`src/rtl/ascon_p_serial_ctrl.sv`:
```
// Sequencer that streams a 5-slice Ascon state through an external serial round unit.
// Optional ASCON_P_CTRL_CYCLE_CNT_EN adds a saturating busy-cycle counter on perf_cycles.
module ascon_p_serial_ctrl #(
  parameter int BW = 64
) (
  input  logic            clk,
  input  logic            rstn,
  input  logic            in_valid,
  output logic            in_ready,
  input  logic [5*BW-1:0] state_in,
  input  logic [3:0]      nrounds,
  output logic            out_valid,
  input  logic            out_ready,
  output logic [5*BW-1:0] state_out,
  output logic            busy,
  output logic            core_en,
  output logic [2:0]      core_slice_idx,
  output logic [3:0]      core_round,
  output logic [BW-1:0]   core_slice_in,
  input  logic [BW-1:0]   core_slice_out
`ifdef ASCON_P_CTRL_CYCLE_CNT_EN
  ,
  output logic [15:0]     perf_cycles
`endif
);

  typedef enum logic [2:0] {IDLE, LOAD, PRIME, READ, DONE} state_t;

  state_t        state;
  logic [BW-1:0] file [5];
  logic [2:0]    cnt;
  logic [3:0]    first_round;
  logic          accept;

  assign accept      = (state == IDLE) && in_valid && in_ready;
  // More than 12 requested rounds saturates to the full p12.
  assign first_round = (nrounds > 4'd12) ? 4'd0 : (4'd12 - nrounds);

  generate
    for (genvar gi = 0; gi < 5; gi++) begin : g_out
      assign state_out[5*BW-1-gi*BW -: BW] = file[gi];
    end
  endgenerate

  always_ff @(posedge clk or negedge rstn) begin
    if (!rstn) begin
      state          <= IDLE;
      in_ready       <= 1'b1;
      out_valid      <= 1'b0;
      busy           <= 1'b0;
      core_en        <= 1'b0;
      core_slice_idx <= 3'd0;
      core_round     <= 4'd0;
      core_slice_in  <= '0;
      cnt            <= 3'd0;
      for (int i = 0; i < 5; i++) file[i] <= '0;
    end else begin
      case (state)
        IDLE: begin
          if (accept) begin
            for (int i = 0; i < 5; i++) file[i] <= state_in[5*BW-1-i*BW -: BW];
            in_ready <= 1'b0;
            busy     <= 1'b1;
            cnt      <= 3'd0;
            if (nrounds == 4'd0) begin
              state <= DONE;
            end else begin
              state          <= LOAD;
              core_en        <= 1'b1;
              core_slice_idx <= 3'd0;
              core_slice_in  <= state_in[5*BW-1 -: BW];
              core_round     <= first_round;
            end
          end
        end
        LOAD: begin
          if (core_slice_idx == 3'd4) begin
            state          <= PRIME;
            core_en        <= 1'b0;
            core_slice_idx <= 3'd0;
            core_slice_in  <= '0;
          end else begin
            core_slice_idx <= core_slice_idx + 3'd1;
            core_slice_in  <= file[core_slice_idx + 3'd1];
          end
        end
        PRIME: begin
          state          <= READ;
          core_slice_idx <= 3'd1;
          cnt            <= 3'd0;
        end
        READ: begin
          // slice_out lags slice_idx by one cycle, so slice cnt arrives now.
          file[cnt] <= core_slice_out;
          if (cnt == 3'd4) begin
            cnt            <= 3'd0;
            core_slice_idx <= 3'd0;
            if (core_round == 4'd11) begin
              state     <= DONE;
              out_valid <= 1'b1;
              busy      <= 1'b0;
            end else begin
              state         <= LOAD;
              core_round    <= core_round + 4'd1;
              core_en       <= 1'b1;
              core_slice_in <= file[0];
            end
          end else begin
            cnt            <= cnt + 3'd1;
            core_slice_idx <= (cnt >= 3'd3) ? 3'd4 : (cnt + 3'd2);
          end
        end
        DONE: begin
          // A zero-round job lands here with out_valid still low for one cycle.
          if (!out_valid) begin
            out_valid <= 1'b1;
            busy      <= 1'b0;
          end else if (out_ready) begin
            state     <= IDLE;
            out_valid <= 1'b0;
            in_ready  <= 1'b1;
          end
        end
        default: state <= IDLE;
      endcase
    end
  end

`ifdef ASCON_P_CTRL_CYCLE_CNT_EN
  always_ff @(posedge clk or negedge rstn) begin
    if (!rstn) begin
      perf_cycles <= 16'd0;
    end else if (accept) begin
      perf_cycles <= 16'd0;
    end else if (busy && (perf_cycles != 16'hFFFF)) begin
      perf_cycles <= perf_cycles + 16'd1;
    end
  end
`endif

endmodule

```
`config.mk`:
```
export PLATFORM = ihp-sg13g2
export DESIGN_NAME = ascon_p_serial_ctrl
export DESIGN_NICKNAME = d
export VERILOG_FILES = /design/src/rtl/ascon_p_serial_ctrl.sv
export SDC_FILE = /design/constraint.sdc
export NUM_CORES = 1
export LEC_CHECK = 0
export BUFFER_PORTS_ARGS = -buffer_cell sg13g2_buf_2
export CORE_MARGIN = 20
export CORE_UTILIZATION = 58
export DETAILED_ROUTE_END_ITERATION = 12
export HOLD_SLACK_MARGIN = 0.08
export PLACE_DENSITY = 0.92
export SLEW_MARGIN = 0
export SYNTH_ARGS = -nofsm -noshare
export SYNTH_HDL_FRONTEND = slang
export SYNTH_SLANG_ARGS = --single-unit
```
`constraint.sdc`:
```
create_clock -name clk -period 2.35 [get_ports clk]
set_clock_uncertainty 0.1 [all_clocks]
set_input_delay 0.47 -clock clk [delete_from_list [all_inputs] [get_ports clk]]
set_output_delay 0.47 -clock clk [all_outputs]
set_load 0.01 [all_outputs]
```
`ihp-sg13g2_excerpts/config.mk`:
```
# From ihp-sg13g2/config.mk (excerpt)
# A value set with ?= is a default, which the design's own settings replace.
export DONT_USE_CELLS += \
sg13g2_lgcp_1 \
sg13g2_sighold \
sg13g2_slgcp_1 \
sg13g2_dfrbp_2
export CORE_MARGIN ?= 17.5
export PLACE_DENSITY ?= 0.65
export MIN_ROUTING_LAYER    ?= Metal2
export MAX_ROUTING_LAYER    ?= Metal5
```
`ihp-sg13g2_excerpts/tech.lef`:
```
# From ihp-sg13g2/lef/sg13g2_tech.lef (excerpt)
LAYER Metal1
  TYPE ROUTING ;
  DIRECTION HORIZONTAL ;
  PITCH 0.42 ;
  WIDTH 0.16 ;
END Metal1
LAYER Metal2
  TYPE ROUTING ;
  DIRECTION VERTICAL ;
  PITCH 0.48 ;
  WIDTH 0.20 ;
END Metal2
LAYER Metal3
  TYPE ROUTING ;
  DIRECTION HORIZONTAL ;
  PITCH 0.42 ;
  WIDTH 0.20 ;
END Metal3
LAYER Metal4
  TYPE ROUTING ;
  DIRECTION VERTICAL ;
  PITCH 0.48 ;
  WIDTH 0.20 ;
END Metal4
LAYER Metal5
  TYPE ROUTING ;
  DIRECTION HORIZONTAL ;
  PITCH 0.42 ;
  WIDTH 0.20 ;
END Metal5
# From ihp-sg13g2/lef/sg13g2_stdcell.lef (excerpt)
SITE CoreSite
  CLASS CORE ;
  SIZE 0.48 BY 3.78 ;
END CoreSite
```
`ihp-sg13g2_excerpts/setRC.tcl`:
```
# From ihp-sg13g2/setRC.tcl (excerpt)
# kohm/um and pF/um, for estimates until the routed wires are extracted.
set_layer_rc -layer Metal2 -resistance 2.53519E-03 -capacitance 1.69121E-04
set_layer_rc -layer Metal3 -resistance 1.54329E-03 -capacitance 1.82832E-04
set_layer_rc -layer Metal4 -resistance 6.31424E-04 -capacitance 1.66454E-04
set_layer_rc -layer Metal5 -resistance 6.84051E-04 -capacitance 8.57431E-05
set_wire_rc -signal -resistance 2.07259E-03 -capacitance 1.73072E-04
set_wire_rc -clock -resistance 2.48603E-03 -capacitance 1.44812E-04
```
`ihp-sg13g2_excerpts/cells.lib`:
```
/* An excerpt, not the whole library; the values are those that the flow read. Cells: for some kinds
   of gate, the type with the most total area after synthesis (run 1). It also covers part of the
   worst setup path after layout (run 1). Some of that path's arcs have their delay table, with only
   the index points near the path's slews and loads. The other tables are samples, cut to their
   first index points. Everything else is left out. */
/* ihp-sg13g2/lib/sg13g2_stdcell_typ_1p20V_25C.lib */
library (sg13g2_stdcell_typ_1p20V_25C) {
  delay_model : table_lookup;
  capacitive_load_unit (1,pf);
  leakage_power_unit : "1pW";
  time_unit : "1ns";
  voltage_unit : "1V";
  nom_temperature : 25;
  nom_voltage : 1.2;
  operating_conditions (sg13g2_stdcell_typ_1p20V_25C) {
    process : 1;
    temperature : 25;
    voltage : 1.2;
  }
  lu_table_template (TIMING_DELAY_7x7ds1) {
    variable_1 : input_net_transition;
    variable_2 : total_output_net_capacitance;
  }
  power_lut_template (passive_POWER_7x1ds1) {
    variable_1 : input_transition_time;
  }
  cell (sg13g2_a21o_1) {
    area : 12.7008;
    cell_leakage_power : 158.296;
    pin (X) {
      direction : "output";
      function : "((A1*A2)+B1)";
      max_capacitance : 0.3;
    }
    pin (A1) {
      direction : "input";
      capacitance : 0.00271758;
    }
    pin (A2) {
      direction : "input";
      capacitance : 0.00280734;
    }
    pin (B1) {
      direction : "input";
      capacitance : 0.00263163;
    }
  }
  cell (sg13g2_buf_1) {
    area : 7.2576;
    pin (X) {
      direction : "output";
      function : "A";
      max_capacitance : 0.3;
      timing () {
        related_pin : "A";
        timing_sense : positive_unate;
        timing_type : combinational;
        cell_rise (TIMING_DELAY_7x7ds1) {
          index_1 ("0.0966, 0.174, 0.3294, 0.6408");
          index_2 ("0.001, 0.0234, 0.039, 0.0648, 0.108");
          values ( \
            "0.0829743, 0.149228, 0.192875, 0.26469, 0.385024", \
            "0.103788, 0.170779, 0.214343, 0.286279, 0.406452", \
            "0.132908, 0.202704, 0.246186, 0.317797, 0.437829", \
            "0.172056, 0.249008, 0.292117, 0.363637, 0.483223" \
          );
        }
      }
    }
    pin (A) {
      direction : "input";
      capacitance : 0.00226339;
    }
  }
  cell (sg13g2_buf_2) {
    area : 9.072;
    cell_leakage_power : 181.545;
    pin (X) {
      direction : "output";
      function : "A";
      max_capacitance : 0.6;
      timing () {
        related_pin : "A";
        timing_sense : positive_unate;
        timing_type : combinational;
        cell_rise (TIMING_DELAY_7x7ds1) {
          index_1 ("0.0186, 0.0966");
          index_2 ("0.001, 0.0468");
          values ( \
            "0.0560683, 0.126202", \
            "0.0935084, 0.164723" \
          );
        }
      }
    }
    pin (A) {
      direction : "input";
      capacitance : 0.00261926;
    }
  }
  cell (sg13g2_dfrbpq_1) {
    area : 48.9888;
    cell_leakage_power : 510.516;
    pin (Q) {
      direction : "output";
      function : "IQ";
      max_capacitance : 0.3;
      timing () {
        related_pin : "CLK";
        timing_sense : non_unate;
        timing_type : rising_edge;
        cell_rise (TIMING_DELAY_7x7ds1) {
          index_1 ("0.0186, 0.0966");
          index_2 ("0.039, 0.0648");
          values ( \
            "0.264872, 0.336742", \
            "0.303134, 0.374646" \
          );
        }
      }
    }
    pin (CLK) {
      direction : "input";
      capacitance : 0.00276968;
      internal_power () {
        rise_power (passive_POWER_7x1ds1) {
          index_1 ("0.0186, 0.0966");
          values ( \
            "0.0110468, 0.0106605" \
          );
        }
      }
    }
    pin (D) {
      direction : "input";
      capacitance : 0.00141962;
    }
    pin (RESET_B) {
      direction : "input";
      capacitance : 0.00508666;
    }
    ff (IQ,IQN) {
      clear : "RESET_B'";
      clocked_on : "CLK";
      next_state : "D";
    }
  }
  cell (sg13g2_mux2_1) {
    area : 18.144;
    cell_leakage_power : 246.339;
    pin (X) {
      direction : "output";
      function : "(!S*A0)+(S*A1)";
      max_capacitance : 0.3;
    }
    pin (A0) {
      direction : "input";
      capacitance : 0.00278055;
    }
    pin (A1) {
      direction : "input";
      capacitance : 0.00288461;
    }
    pin (S) {
      direction : "input";
      capacitance : 0.00505031;
    }
  }
  cell (sg13g2_nand2_1) {
    area : 7.2576;
    cell_leakage_power : 81.2456;
    pin (Y) {
      direction : "output";
      function : "!(A*B)";
      max_capacitance : 0.3;
    }
    pin (A) {
      direction : "input";
      capacitance : 0.00288593;
    }
    pin (B) {
      direction : "input";
      capacitance : 0.00297812;
    }
  }
}
```
Word level (Yosys, flattened, before mapping)
Cells that the tools add are included.

word-level totals
  register bits = 401
  bits of input ports = 392
  word-level logic and storage cells = 121

cells by class
  add/sub/neg operators = 5
  magnitude comparators = 5
  eq/ne operators = 16
  muxes and demuxes = 57
  bitwise logic cells = 2
  reduce and logical (&&, ||, !) cells = 22

operator list
  operator             number
  $pmux 320 s2         1
  $mux 64              8
  $bwmux 320           1
  $mux 320             1
  $bmux 64 s3          1
  $demux 64 s3         1
  $pmux 64 s3          1
  $mux 3               14
  $mux 4               5
  $reduce_and 5->1     4
  $ne 2x2->1 const B   9
  $mux 1               16
  $pmux 3 s5           1
  $pmux 3 s4           1
  $eq 3x3->1 const B   3
  $pmux 3 s3           1
  $reduce_bool 3->1    3
  $ge 4x4->1 const B   2
  $not 3->4            2
  $pmux 4 s2           1
  $add 3x1->3 const B  2
  $eq 3x2->1 const B   2
  $pmux 1 s3           2
  $reduce_and 3->1     2
  17 further kinds     23

Depth between registers and ports, before layout
Gate-level depths: netlist (run 1).

  word-level depth = 7
  gate-level depth with buffers = 10

Worst setup path after synthesis (run 1)
Ideal clock, no wire load.

  kind = input -> register
  start point = input port nrounds[0]
  end point = register core_slice_in[0]
  data arrival time = 1316 ps
  data required time = 2132 ps
  setup slack = 816 ps
  cell stages on the path = 8
  cell sequence = buf_1 -> nor4_1 -> a221oi_1 -> buf_4 -> nand2_2 -> buf_16 -> buf_16 -> mux2_1

between the ends
  longest elaborated chain between the ends = 3

ends and longest elaborated chain
  what                        RTL line  RTL
  start: declaration          11        input logic [3:0] nrounds,
  $logic_not 4->1             65        if (nrounds == 4'd0) begin
  $ne 2x2->1 (no line)        --
  $reduce_and 5->1 (no line)  --
  end signal: assignment      71        core_slice_in <= state_in[5*BW-1 -: BW];
  end signal: assignment      84        core_slice_in <= file[core_slice_idx + 3'd1];
  end signal: assignment      106       core_slice_in <= file[0];
  end: declaration            19        output logic [BW-1:0] core_slice_in,

Every way passes these cells.
A chain may end at the register's enable or synchronous reset.

Worst setup path in the final report (run 1)
  start point = register core_slice_idx[2]
  end point = output port core_slice_idx[2]

RTL lines
  what                      RTL line  RTL
  start: declaration        17        output logic [2:0] core_slice_idx,
  start signal: assignment  83        core_slice_idx <= core_slice_idx + 3'd1;
  start signal: assignment  110       core_slice_idx <= (cnt >= 3'd3) ? 3'd4 : (cnt + 3'd2);

No word-level cell between the ends.

Cells and area after synthesis (run 1), for the excerpt's cell types
cells by type
  cell type         number  area of all instances (µm²)
  dfrbpq_1          401     19644.5
  mux2_1            442     8019.6
  a21o_1            326     4140.5
  buf_2             126     1143.1
  nand2_1           140     1016.1
  buf_1             61      442.7
  other types (31)  774     8477.9
  all cells         2270    42884.3

Worst setup path after layout (run 1), arc by arc
Loads are pin plus wire capacitance. Wire resistance can move a delay away from a plain table lookup.

start of the path
  kind = register -> output
  launch clock arrival = 0.3485 ns

arcs
  cell type  pins    edge in and out  wire delay to the input (ns)  slew at the input (ns)  output load (pF)  arc delay (ns)
  dfrbpq_1   CLK->Q  rise->rise       0.0000                        0.0289                  0.0452            0.2867
  buf_1      A->X    rise->rise       0.0002                        0.1878                  0.0722            0.3089
  buf_1      A->X    rise->rise       0.0007                        0.2974                  0.0520            0.2744
  buf_1      A->X    rise->rise       0.0022                        0.2171                  0.0163            0.1581
  buf_2      A->X    rise->rise       0.0002                        0.0776                  0.0224            0.1173

at the end point
  data arrival time = 1.4978 ns
  data required time = 1.7800 ns
  setup slack = 0.2822 ns

==> reports/results.ini, run 1 <==
[status]
status=complete, no violations

[die]
die_y_um=311.9
io_pins=787
die_width_um=311.9
n_tap_cell=0
num_rows=71
dieArea_um2=97300
coreArea_um2=72910
start_util_pct=58.82

[worst_hold_path]
hp-start=busy
holdPathEnd=busy
hp-class=register to register
worstHoldPathCells=2

[global_route]
grt_max_degree=9
top_usage_layer=Metal2
grt_use_metal3_pct=27.98
grt_antenna_before_repair=0
grt_util_metal2_pct=40.87
metal4_usage_pct=1.853
grtUsageTotal_pct=17.31
grt-ovfl-total=0
grt_first_pass_wirelength_um=191800
grt_pass1_vias=22467

[worst_setup_path]
cp_slowest_stage_delay_ps=310
startpoint_type=register
critPathKind=register to output port
critPathArrivalTime_ps=1500
cp_cell_sequence=buf_1, buf_1, buf_1, buf_2
r2r-start=state[2]
critPathTopFamily=buffers and inverters
crit_slowest_cell=buf_1
cp_max_fo=8
worst_r2r_path_depth=8
critPathRequiredTime_ps=1780
crit_top_cell=buf_1
path_buf_inv=4
r2r_end=state_out[141]
end_kind=output port
r2r_setup_slack_ps=300

[sta]
setup_viol=0
finalWorstSetupSlack_ps=282.2
fin_hold_ws_ps=201.6
relSlewSlack_pct=84.65
tns_ps=0
hold_violations=0
slew_violations=0
fin_crit_ps=2068
rsz0062_at_grt=no
period_share_pct=87.99
fanout_violations=0
tightest_slew_ps=384.8
fmax_mhz=483.6

[layout]
nFillCells=2832
regArea_um2=19640
final_area_um2=52460
fin_util_pct=71.94
multi_input_area_um2=19990
syn_to_final_growth_pct=22.31
layout-drive-gt1-share_pct=28.48
final_nets=3610
diodes=0
final_cell_count_no_fill=3223

[power]
peakVddDrop_uv=9133
total_power_mw=32.15
leakage_nw=1772
powerDensity_nw_per_um2=612.9

[route]
routed-wl-metal4_um=12300
drt_iter0_markers=2148
wl_metal2_um=60930
wl_metal3_um=61650
drt-total-wl_um=135200
drc_errors=0
wl_per_cell_um=41.96
final_antenna_net_count=0
vias=23152
drt-vias-per-instance=7.183
first_pass_iters=5

[synth]
ys_ff_latch=401
netlist_area_um2=42890
ys.flop_type=dfrbpq_1
ys_types=37
postSynthAreaPerCell_um2=18.89
ys_warn_count=1
netlist_instances=2270
synthesis.nets=2662
ys_seq_area_share_pct=45.81

[placement]
io_buffers=786
globalplace.congestion=0.6614
dp.cells=3156
dp_hpwl_um=106100
placedInstanceArea_um2=49650
pre_cts_ws_ps=295.2

[clock_network]
htree_levels=3
cts_resized=0
clk_latency_ps=360
cts_root_buf=buf_8
cts.sinks=401
cts_buffer_depth=3
path_clk_slew_ps=30
cts_setup_buffers=0
cts-buffers-inserted=60
cts_hold_buf=0
cts_tree=done

[run]
drv_cap=0

-- worst min-delay path: cells and delay by family, from the launching register on --
kind,cells,cell delay [ps]
flops,1,180
compound gates,2,90
-- area by class of cell --
cell class / instances / area share (%)
inverters: 8 / 0.08647
clock inverters: 1 / 0.01038
clock buffers: 66 / 5.334
multi-input cells: 1598 / 38.10
flip-flops and latches: 401 / 37.45
repair buffers: 1149 / 19.02
-- layer usage --
metal | share of wire [%] | up-vias
Metal1 | - | 10250
Metal2 | 45 | 11150
Metal3 | 46 | 1703
Metal4 | 9.1 | 49
Metal5 | 0.28 | -
-- logic make-up (layout without fill, tap and decap cells) --
logic type	after synthesis	count (layout)	share of synthesized area (%)
and+or+nand+nor	587	587	11.67
muxes	448	448	19.06
DFF	401	401	45.81
xor gates and xnor gates	2	2	0.06769
AOI/OAI and AO/OA	561	561	15.79
buffers and inverters	271	1224	7.594
-- flip-flops by register name, indices dropped and copies added (netlist names), 3 cells and up --
name	count
cnt	3
core_round	4
core_slice_idx	3
core_slice_in	64
state	3
state_out	320
-- cell usage in the layout (no fill, tap or decap), drive strengths merged, types with 2 or more instances in the layout --
master / n
nor2: 77
a221oi: 67
o21ai: 84
a21o: 326
a22oi: 70
and2: 66
inv: 9
mux4: 2
nand2: 142
buf: 1215
nor3: 10
a21oi: 14
nor4: 2
nand3b: 5
nor2b: 71
dfrbpq: 401
or2: 63
nand2b: 78
mux2: 446
nand3: 70
-- how the worst max path moves through the flow --
stage	from	to	slack (ps)	cells after the start
final	core_slice_idx[2]	core_slice_idx[2]	280	4
after global routing	state[2]	state_out[228]	110	8
after CTS	core_slice_idx[2]	core_slice_idx[2]	250	4
after detailed placement	state[2]	state_out[227]	300	8
after global placement	state[2]	state_out[137]	350	8
after floorplan	nrounds[0]	core_slice_in[0]	820	8
-- synthesized netlist by cell type (2+ instances only) --
library cell,count,area [um2]
a21oi_2,2,29.03
nor3_1,8,72.58
buf_4,40,580.6
and2_1,66,598.8
buf_1,61,442.7
mux4_1,2,76.20
buf_2,126,1143
mux2_1,442,8020
a21o_1,326,4140
a221oi_1,67,972.5
nor2_1,74,537.1
a22oi_1,70,759.4
nand3b_1,5,63.50
nand3_1,70,635.0
nor2_2,3,32.66
nand2_1,140,1016
nor3_2,2,32.66
inv_1,7,38.10
o21ai_1,84,762.0
nand2b_1,78,707.6
or2_1,63,571.5
mux2_2,4,79.83
buf_16,9,408.2
a21oi_1,12,108.9
dfrbpq_1,401,19640
buf_8,27,636.9
nor2b_1,70,635.0
nand2_2,2,21.77
-- power breakdown --
group	internal, mW	switching [mW]
Combinational	5.28	4.93
Clock	3.78	2.09
Sequential	13.8	2.25
Power figures use the tool's default switching activity.
==> inputs of run 2 (changes only) <==
--- a/config.mk
+++ b/config.mk
@@ -7,10 +7,11 @@
 export LEC_CHECK = 0
 export BUFFER_PORTS_ARGS = -buffer_cell sg13g2_buf_2
 export CORE_MARGIN = 20
-export CORE_UTILIZATION = 58
+export CORE_UTILIZATION = 59
+export CTS_BUF_LIST = sg13g2_buf_8
 export DETAILED_ROUTE_END_ITERATION = 12
 export HOLD_SLACK_MARGIN = 0.08
-export PLACE_DENSITY = 0.92
+export PLACE_DENSITY = 0.93
 export SLEW_MARGIN = 0
 export SYNTH_ARGS = -nofsm -noshare
 export SYNTH_HDL_FRONTEND = slang
==> reports/results.ini, run 2 (synthesized netlist as in run 1, its figures left out) <==
[status]
status=complete, no violations

[worst_setup_path]
end_kind=register
critPathRequiredTime_ps=2450  ; +670 ps
startpoint=state[1]
r2r-start=state[1]
startpoint_type=register
worst_r2r_path_depth=9  ; +1
cp_max_fo=8  ; unchanged
crit_end=state_out[193]
r2r_setup_slack_ps=370  ; +70 ps
critPathKind=register to register
critPathArrivalTime_ps=2090  ; +590 ps
r2r_end=state_out[193]

[clock_network]
cts_hold_buf=0  ; unchanged
path_clk_slew_ps=30  ; about the same
cts_resized=0  ; unchanged
cts_root_buf=buf_8
cts_buffer_depth=3  ; unchanged
cts_setup_buffers=0  ; unchanged
cts-buffers-inserted=60  ; unchanged
cts_tree=done
htree_levels=3  ; unchanged
clk_latency_ps=320  ; -40 ps
cts.sinks=401  ; unchanged

[global_route]
grt-ovfl-total=0  ; unchanged
grtUsageTotal_pct=17.31  ; about the same
grt_antenna_before_repair=0  ; unchanged
grt_first_pass_wirelength_um=188700  ; -1.6%
grt_pass1_vias=22069  ; -1.8%
grt_max_degree=9  ; unchanged

[die]
start_util_pct=60.19  ; +1.4 points
die_y_um=309.6  ; -0.74%
num_rows=70  ; -1.4%
n_tap_cell=0  ; unchanged
die_width_um=309.6  ; -0.74%
io_pins=787  ; unchanged
coreArea_um2=71250  ; -2.3%
dieArea_um2=95860  ; -1.5%

[placement]
io_buffers=786  ; unchanged
globalplace.congestion=0.6755  ; +2.1%
pre_cts_ws_ps=342.3  ; +47.06 ps
dp.cells=3155  ; -0.032%
placedInstanceArea_um2=49720  ; +0.14%
dp_hpwl_um=107500  ; +1.3%

[sta]
tightest_slew_ps=349.8  ; -34.92 ps
tns_ps=0  ; unchanged
relSlewSlack_pct=86.05  ; +1.4 points
hold_violations=0  ; unchanged
fin_hold_ws_ps=217.4  ; +15.78 ps
slew_violations=0  ; unchanged
rsz0062_at_grt=no
fin_crit_ps=1985  ; -83.23 ps
period_share_pct=84.45  ; -3.5 points
fmax_mhz=503.9  ; +4.2%
fanout_violations=0  ; unchanged
setup_viol=0  ; unchanged
finalWorstSetupSlack_ps=365.5  ; +83.23 ps

[route]
drt-vias-per-instance=7.070  ; -1.6%
first_pass_iters=5  ; unchanged
drt-total-wl_um=133100  ; -1.6%
routed-wl-metal4_um=10970  ; -11%
routed.top_layer=Metal5
final_antenna_net_count=0  ; unchanged
wl_per_cell_um=41.30  ; -1.6%
drc_errors=0  ; unchanged
wl_metal3_um=61190  ; -0.74%
wl_metal2_um=60440  ; -0.80%
vias=22781  ; -1.6%
drt_iter0_markers=1884  ; -12%

[power]
powerDensity_nw_per_um2=585.6  ; -4.4%
p_clk_share_pct=12.8  ; -5.5 points
p_switching_mw=8.901  ; -4.0%
switching_share_pct=29.63  ; +0.80 points
p_comb_share_pct=33.6  ; +1.8 points
seq_power_share_pct=53.6  ; +3.6 points
peakVddDrop_uv=10160  ; +11%
leakage_nw=1685  ; -4.9%
internal_power_mw=21.13  ; -7.6%
total_power_mw=30.04  ; -6.6%

[layout]
layout_commonest_cell=buf_2
largest_reg_flops=320  ; unchanged
layout_common_cells=buf_2, mux2_1, dfrbpq_1, a21o_1, buf_1
fin_util_pct=71.98  ; about the same
syn_to_final_growth_pct=19.59
layout-drive-gt1-share_pct=28.58  ; +0.10 points
final_cell_count_no_fill=3222  ; -0.031%
final_area_um2=51290  ; -2.2%
diodes=0  ; unchanged
final_nets=3609  ; -0.028%

[worst_hold_path]
hp-class=register to register

[run]
drv_cap=0  ; unchanged

run 2: changes by cell type in the layout (fill, tap and decap cells not counted):
cell	delta
buf_2	-3
buf_16	-57
buf_1	-3
inv_4	+1
buf_8	+62
inv_1	-1
run 2: worst min path at each step:
stage / start / endpoint / slack [ps] / cells past startpoint
floorplan: busy / busy / 200 / 2
global placement: busy / busy / 210 / 2
detailed placement: core_slice_in[30] / core_slice_in[30] / 210 / 1
CTS: core_slice_in[30] / core_slice_in[30] / 220 / 1
global route: core_slice_in[33] / core_slice_in[33] / 230 / 1
finish: core_slice_in[33] / core_slice_in[33] / 220 / 1
run 2: layout make-up:
cell class	count	area, um2
clock inverter	1	10.89
multi-input combinational	1598	19990
sequential	401	19640
fill	2913	19960
clock buffer	66	1557
inverter	8	45.36
timing repair buffer	1148	10050
run 2: metal layers:
metal,global-route usage [%],vias up
Metal1,-,10241
Metal2,40.81,11026
Metal3,28.10,1475
Metal4,1.605,39
Metal5,0.1236,-
run 2: worst max-delay path, stage by stage, from the launching register on:
cell and delay (ps):
dfrbpq_1 300, buf_2 190, nand3b_1 120, buf_2 160, buf_1 180, buf_1 170
buf_1 170, buf_1 190, a21o_1 160, mux2_1 130
run 2: power by group through the flow:
stage                     combinational [mW]  clock, mW  sequential (mW)
after floorplan                         4.96          0             15.8
after global placement                  9.60          0             15.8
after detailed placement                9.87          0             16.0
after CTS                               9.97       3.79             16.0
after global routing                    10.6       4.03             16.3
final                                   10.1       3.85             16.1
==> inputs of run 3 (changes only) <==
--- a/config.mk
+++ b/config.mk
@@ -7,11 +7,11 @@
 export LEC_CHECK = 0
 export BUFFER_PORTS_ARGS = -buffer_cell sg13g2_buf_2
 export CORE_MARGIN = 20
-export CORE_UTILIZATION = 59
+export CORE_UTILIZATION = 54
 export CTS_BUF_LIST = sg13g2_buf_8
 export DETAILED_ROUTE_END_ITERATION = 12
 export HOLD_SLACK_MARGIN = 0.08
-export PLACE_DENSITY = 0.93
+export PLACE_DENSITY = 0.86
 export SLEW_MARGIN = 0
 export SYNTH_ARGS = -nofsm -noshare
 export SYNTH_HDL_FRONTEND = slang
==> constraint.sdc (replaced) <==
create_clock -name clk -period 1.92 [get_ports clk]
set_clock_uncertainty 0.1 [all_clocks]
set_input_delay 0.384 -clock clk [delete_from_list [all_inputs] [get_ports clk]]
set_output_delay 0.384 -clock clk [all_outputs]
set_load 0.01 [all_outputs]
==> reports/results.ini, run 3 (synthesized netlist as in run 1, its figures left out) <==
[status]
status=complete, no violations

[placement]
placedInstanceArea_um2=50000  ; +0.56%
globalplace.congestion=0.6652  ; -1.5%
dp_hpwl_um=108300  ; +0.78%
io_buffers=786  ; unchanged

[layout]
layout_common_cells=buf_2, mux2_1, dfrbpq_1, a21o_1, buf_1
final_nets=3621  ; +0.33%
final_area_um2=51580  ; +0.56%
nFillCells=3476  ; +19%
layout-drive-gt1-share_pct=29.72  ; +1.1 points
largest_reg_flops=320  ; unchanged
diodes=0  ; unchanged
syn_to_final_growth_pct=20.26
layout_commonest_cell=buf_2

[sta]
fmax_mhz=551.5  ; +9.4%
period_share_pct=94.44  ; +10 points
rsz0062_at_grt=no
tns_ps=0  ; unchanged
hold_violations=0  ; unchanged
relSlewSlack_pct=83.80  ; -2.2 points
fin_crit_ps=1813  ; -171.2 ps
slew_violations=0  ; unchanged
fanout_violations=0  ; unchanged
tightest_slew_ps=406.1  ; +56.30 ps
setup_viol=0  ; unchanged

[power]
internal_power_mw=25.89  ; +22%
p_clk_share_pct=12.7  ; about the same
seq_power_share_pct=53.5  ; about the same
powerDensity_nw_per_um2=710.4  ; +21%
peakVddDrop_uv=11440  ; +13%
leakage_nw=2060  ; +22%
switching_share_pct=29.34  ; -0.29 points
p_switching_mw=10.75  ; +21%
p_comb_share_pct=33.8  ; +0.2 points

[global_route]
grt_pass1_vias=22212  ; +0.65%
grt_max_degree=9  ; unchanged
grtUsageTotal_pct=15.85  ; -1.5 points
grt_first_pass_wirelength_um=184400  ; -2.3%
grt_antenna_before_repair=0  ; unchanged
grt-ovfl-total=0  ; unchanged

[die]
dieArea_um2=103600  ; +8.0%
start_util_pct=55.26  ; -4.9 points
die_y_um=321.8  ; +3.9%
num_rows=73  ; +4.3%
die_width_um=321.8  ; +3.9%
n_tap_cell=0  ; unchanged
coreArea_um2=77620  ; +8.9%
io_pins=787  ; unchanged

[worst_setup_path]
critPathArrivalTime_ps=1910  ; -180 ps
startpoint_type=register
critPathKind=register to register
r2r_end=state_out[274]
critPathRequiredTime_ps=2020  ; -430 ps
cp_max_fo=8  ; unchanged
r2r_setup_slack_ps=110  ; -260 ps
end_kind=register
r2r-start=state[0]
worst_r2r_path_depth=9  ; unchanged

[route]
final_antenna_net_count=0  ; unchanged
drt-vias-per-instance=6.879  ; -2.7%
wl_metal2_um=59850  ; -0.98%
drc_errors=0  ; unchanged
routed-wl-metal4_um=9627  ; -12%
drt-total-wl_um=131300  ; -1.3%
drt_iter0_markers=1680  ; -11%
wl_metal3_um=61570  ; +0.62%
vias=22246  ; -2.3%
first_pass_iters=5  ; unchanged
wl_per_cell_um=40.61  ; -1.7%

[clock_network]
cts_tree=done
path_clk_slew_ps=30  ; about the same
clk_latency_ps=330  ; about the same
cts_root_buf=buf_8
cts.sinks=401  ; unchanged
cts_buffer_depth=3  ; unchanged
cts_hold_buf=0  ; unchanged
cts-buffers-inserted=60  ; unchanged
htree_levels=3  ; unchanged

[run]
drv_cap=0  ; unchanged

[worst_hold_path]
worstHoldPathCells=3  ; +2
hp-class=input port to register
hp-start=in_valid
holdPathEnd=in_ready

run 3: cell count changes in the layout (fill, tap and decap cells not counted):
| cell | change |
|---|---|
| buf_8 | +6 |
| and2_1 | -1 |
| buf_2 | +30 |
| inv_2 | +1 |
| buf_16 | +1 |
| and2_2 | +1 |
| buf_1 | -27 |
| buf_4 | +1 |
run 3: cell type report:
cell class,instances,area (um2),area share (%)
Multi-Input combinational cell,1598,19990,38.75
Sequential cell,401,19640,38.09
Clock buffer,65,1533,2.973
Clock inverter,2,18.14,0.03518
Timing Repair Buffer,1160,10350,20.06
Inverter,8,45.36,0.08795
run 3: per-stage QoR:
step / cells / total power [mW] / util (%) / setup slack (ps) / hold WS, ps
finish: 3234 / 36.64 / 66.45 / 106.7 / 201.4
global route: 3234 / 37.93 / 66.45 / 11.66 / 175.2
CTS: 3234 / 36.41 / 66.45 / 44.47 / 170.1
detailed placement: 3164 / 31.76 / 64.42 / -91.55 / 209.1
global placement: 3163 / 31.31 / 64.41 / 60.36 / 203.6
floorplan: 2270 / 25.39 / - / 471.9 / 202.3
run 3: how the worst max path moves through the flow:
stage / start / to / depth (start not counted)
final: state[0] / state_out[274] / 9
after CTS: state[0] / state_out[280] / 9
after global routing: core_slice_idx[0] / core_slice_idx[0] / 4
after floorplan: nrounds[0] / core_slice_in[0] / 8
after global placement: state[0] / state_out[52] / 7
after detailed placement: in_valid / state_out[274] / 9
run 3: timing repair:
item                       4_1_cts  5_1_grt
resized for setup                0        2
setup endpoints to repair       16        9
setup buffers                    3        0
hold endpoints to repair         0        0
run 3: power by group through the flow:
stage                     registers (mW)  logic [mW]  clock network [mW]
after floorplan                     19.3        6.08                   0
after global placement              19.4        11.9                   0
after detailed placement            19.6        12.2                   0
after CTS                           19.5        12.3                4.64
after global routing                19.9        13.1                4.93
final                               19.6        12.4                4.67
run 3: layer usage:
layer	track usage, %	share of wire, %	vias up
Metal2	36.84	46	10672
Metal3	26.33	47	1261
Metal5	0.05309	0.21	-
Metal4	1.313	7.3	37
Metal1	-	-	10276
run 3: critical path, cell delays in order (launching register included):
cell and delay [ps]:
dfrbpq_1 230, buf_1 160, nor2_2 130, nand2_2 100, a221oi_1 260, buf_8 170, buf_8 110, buf_8 80
buf_2 150, mux2_1 190
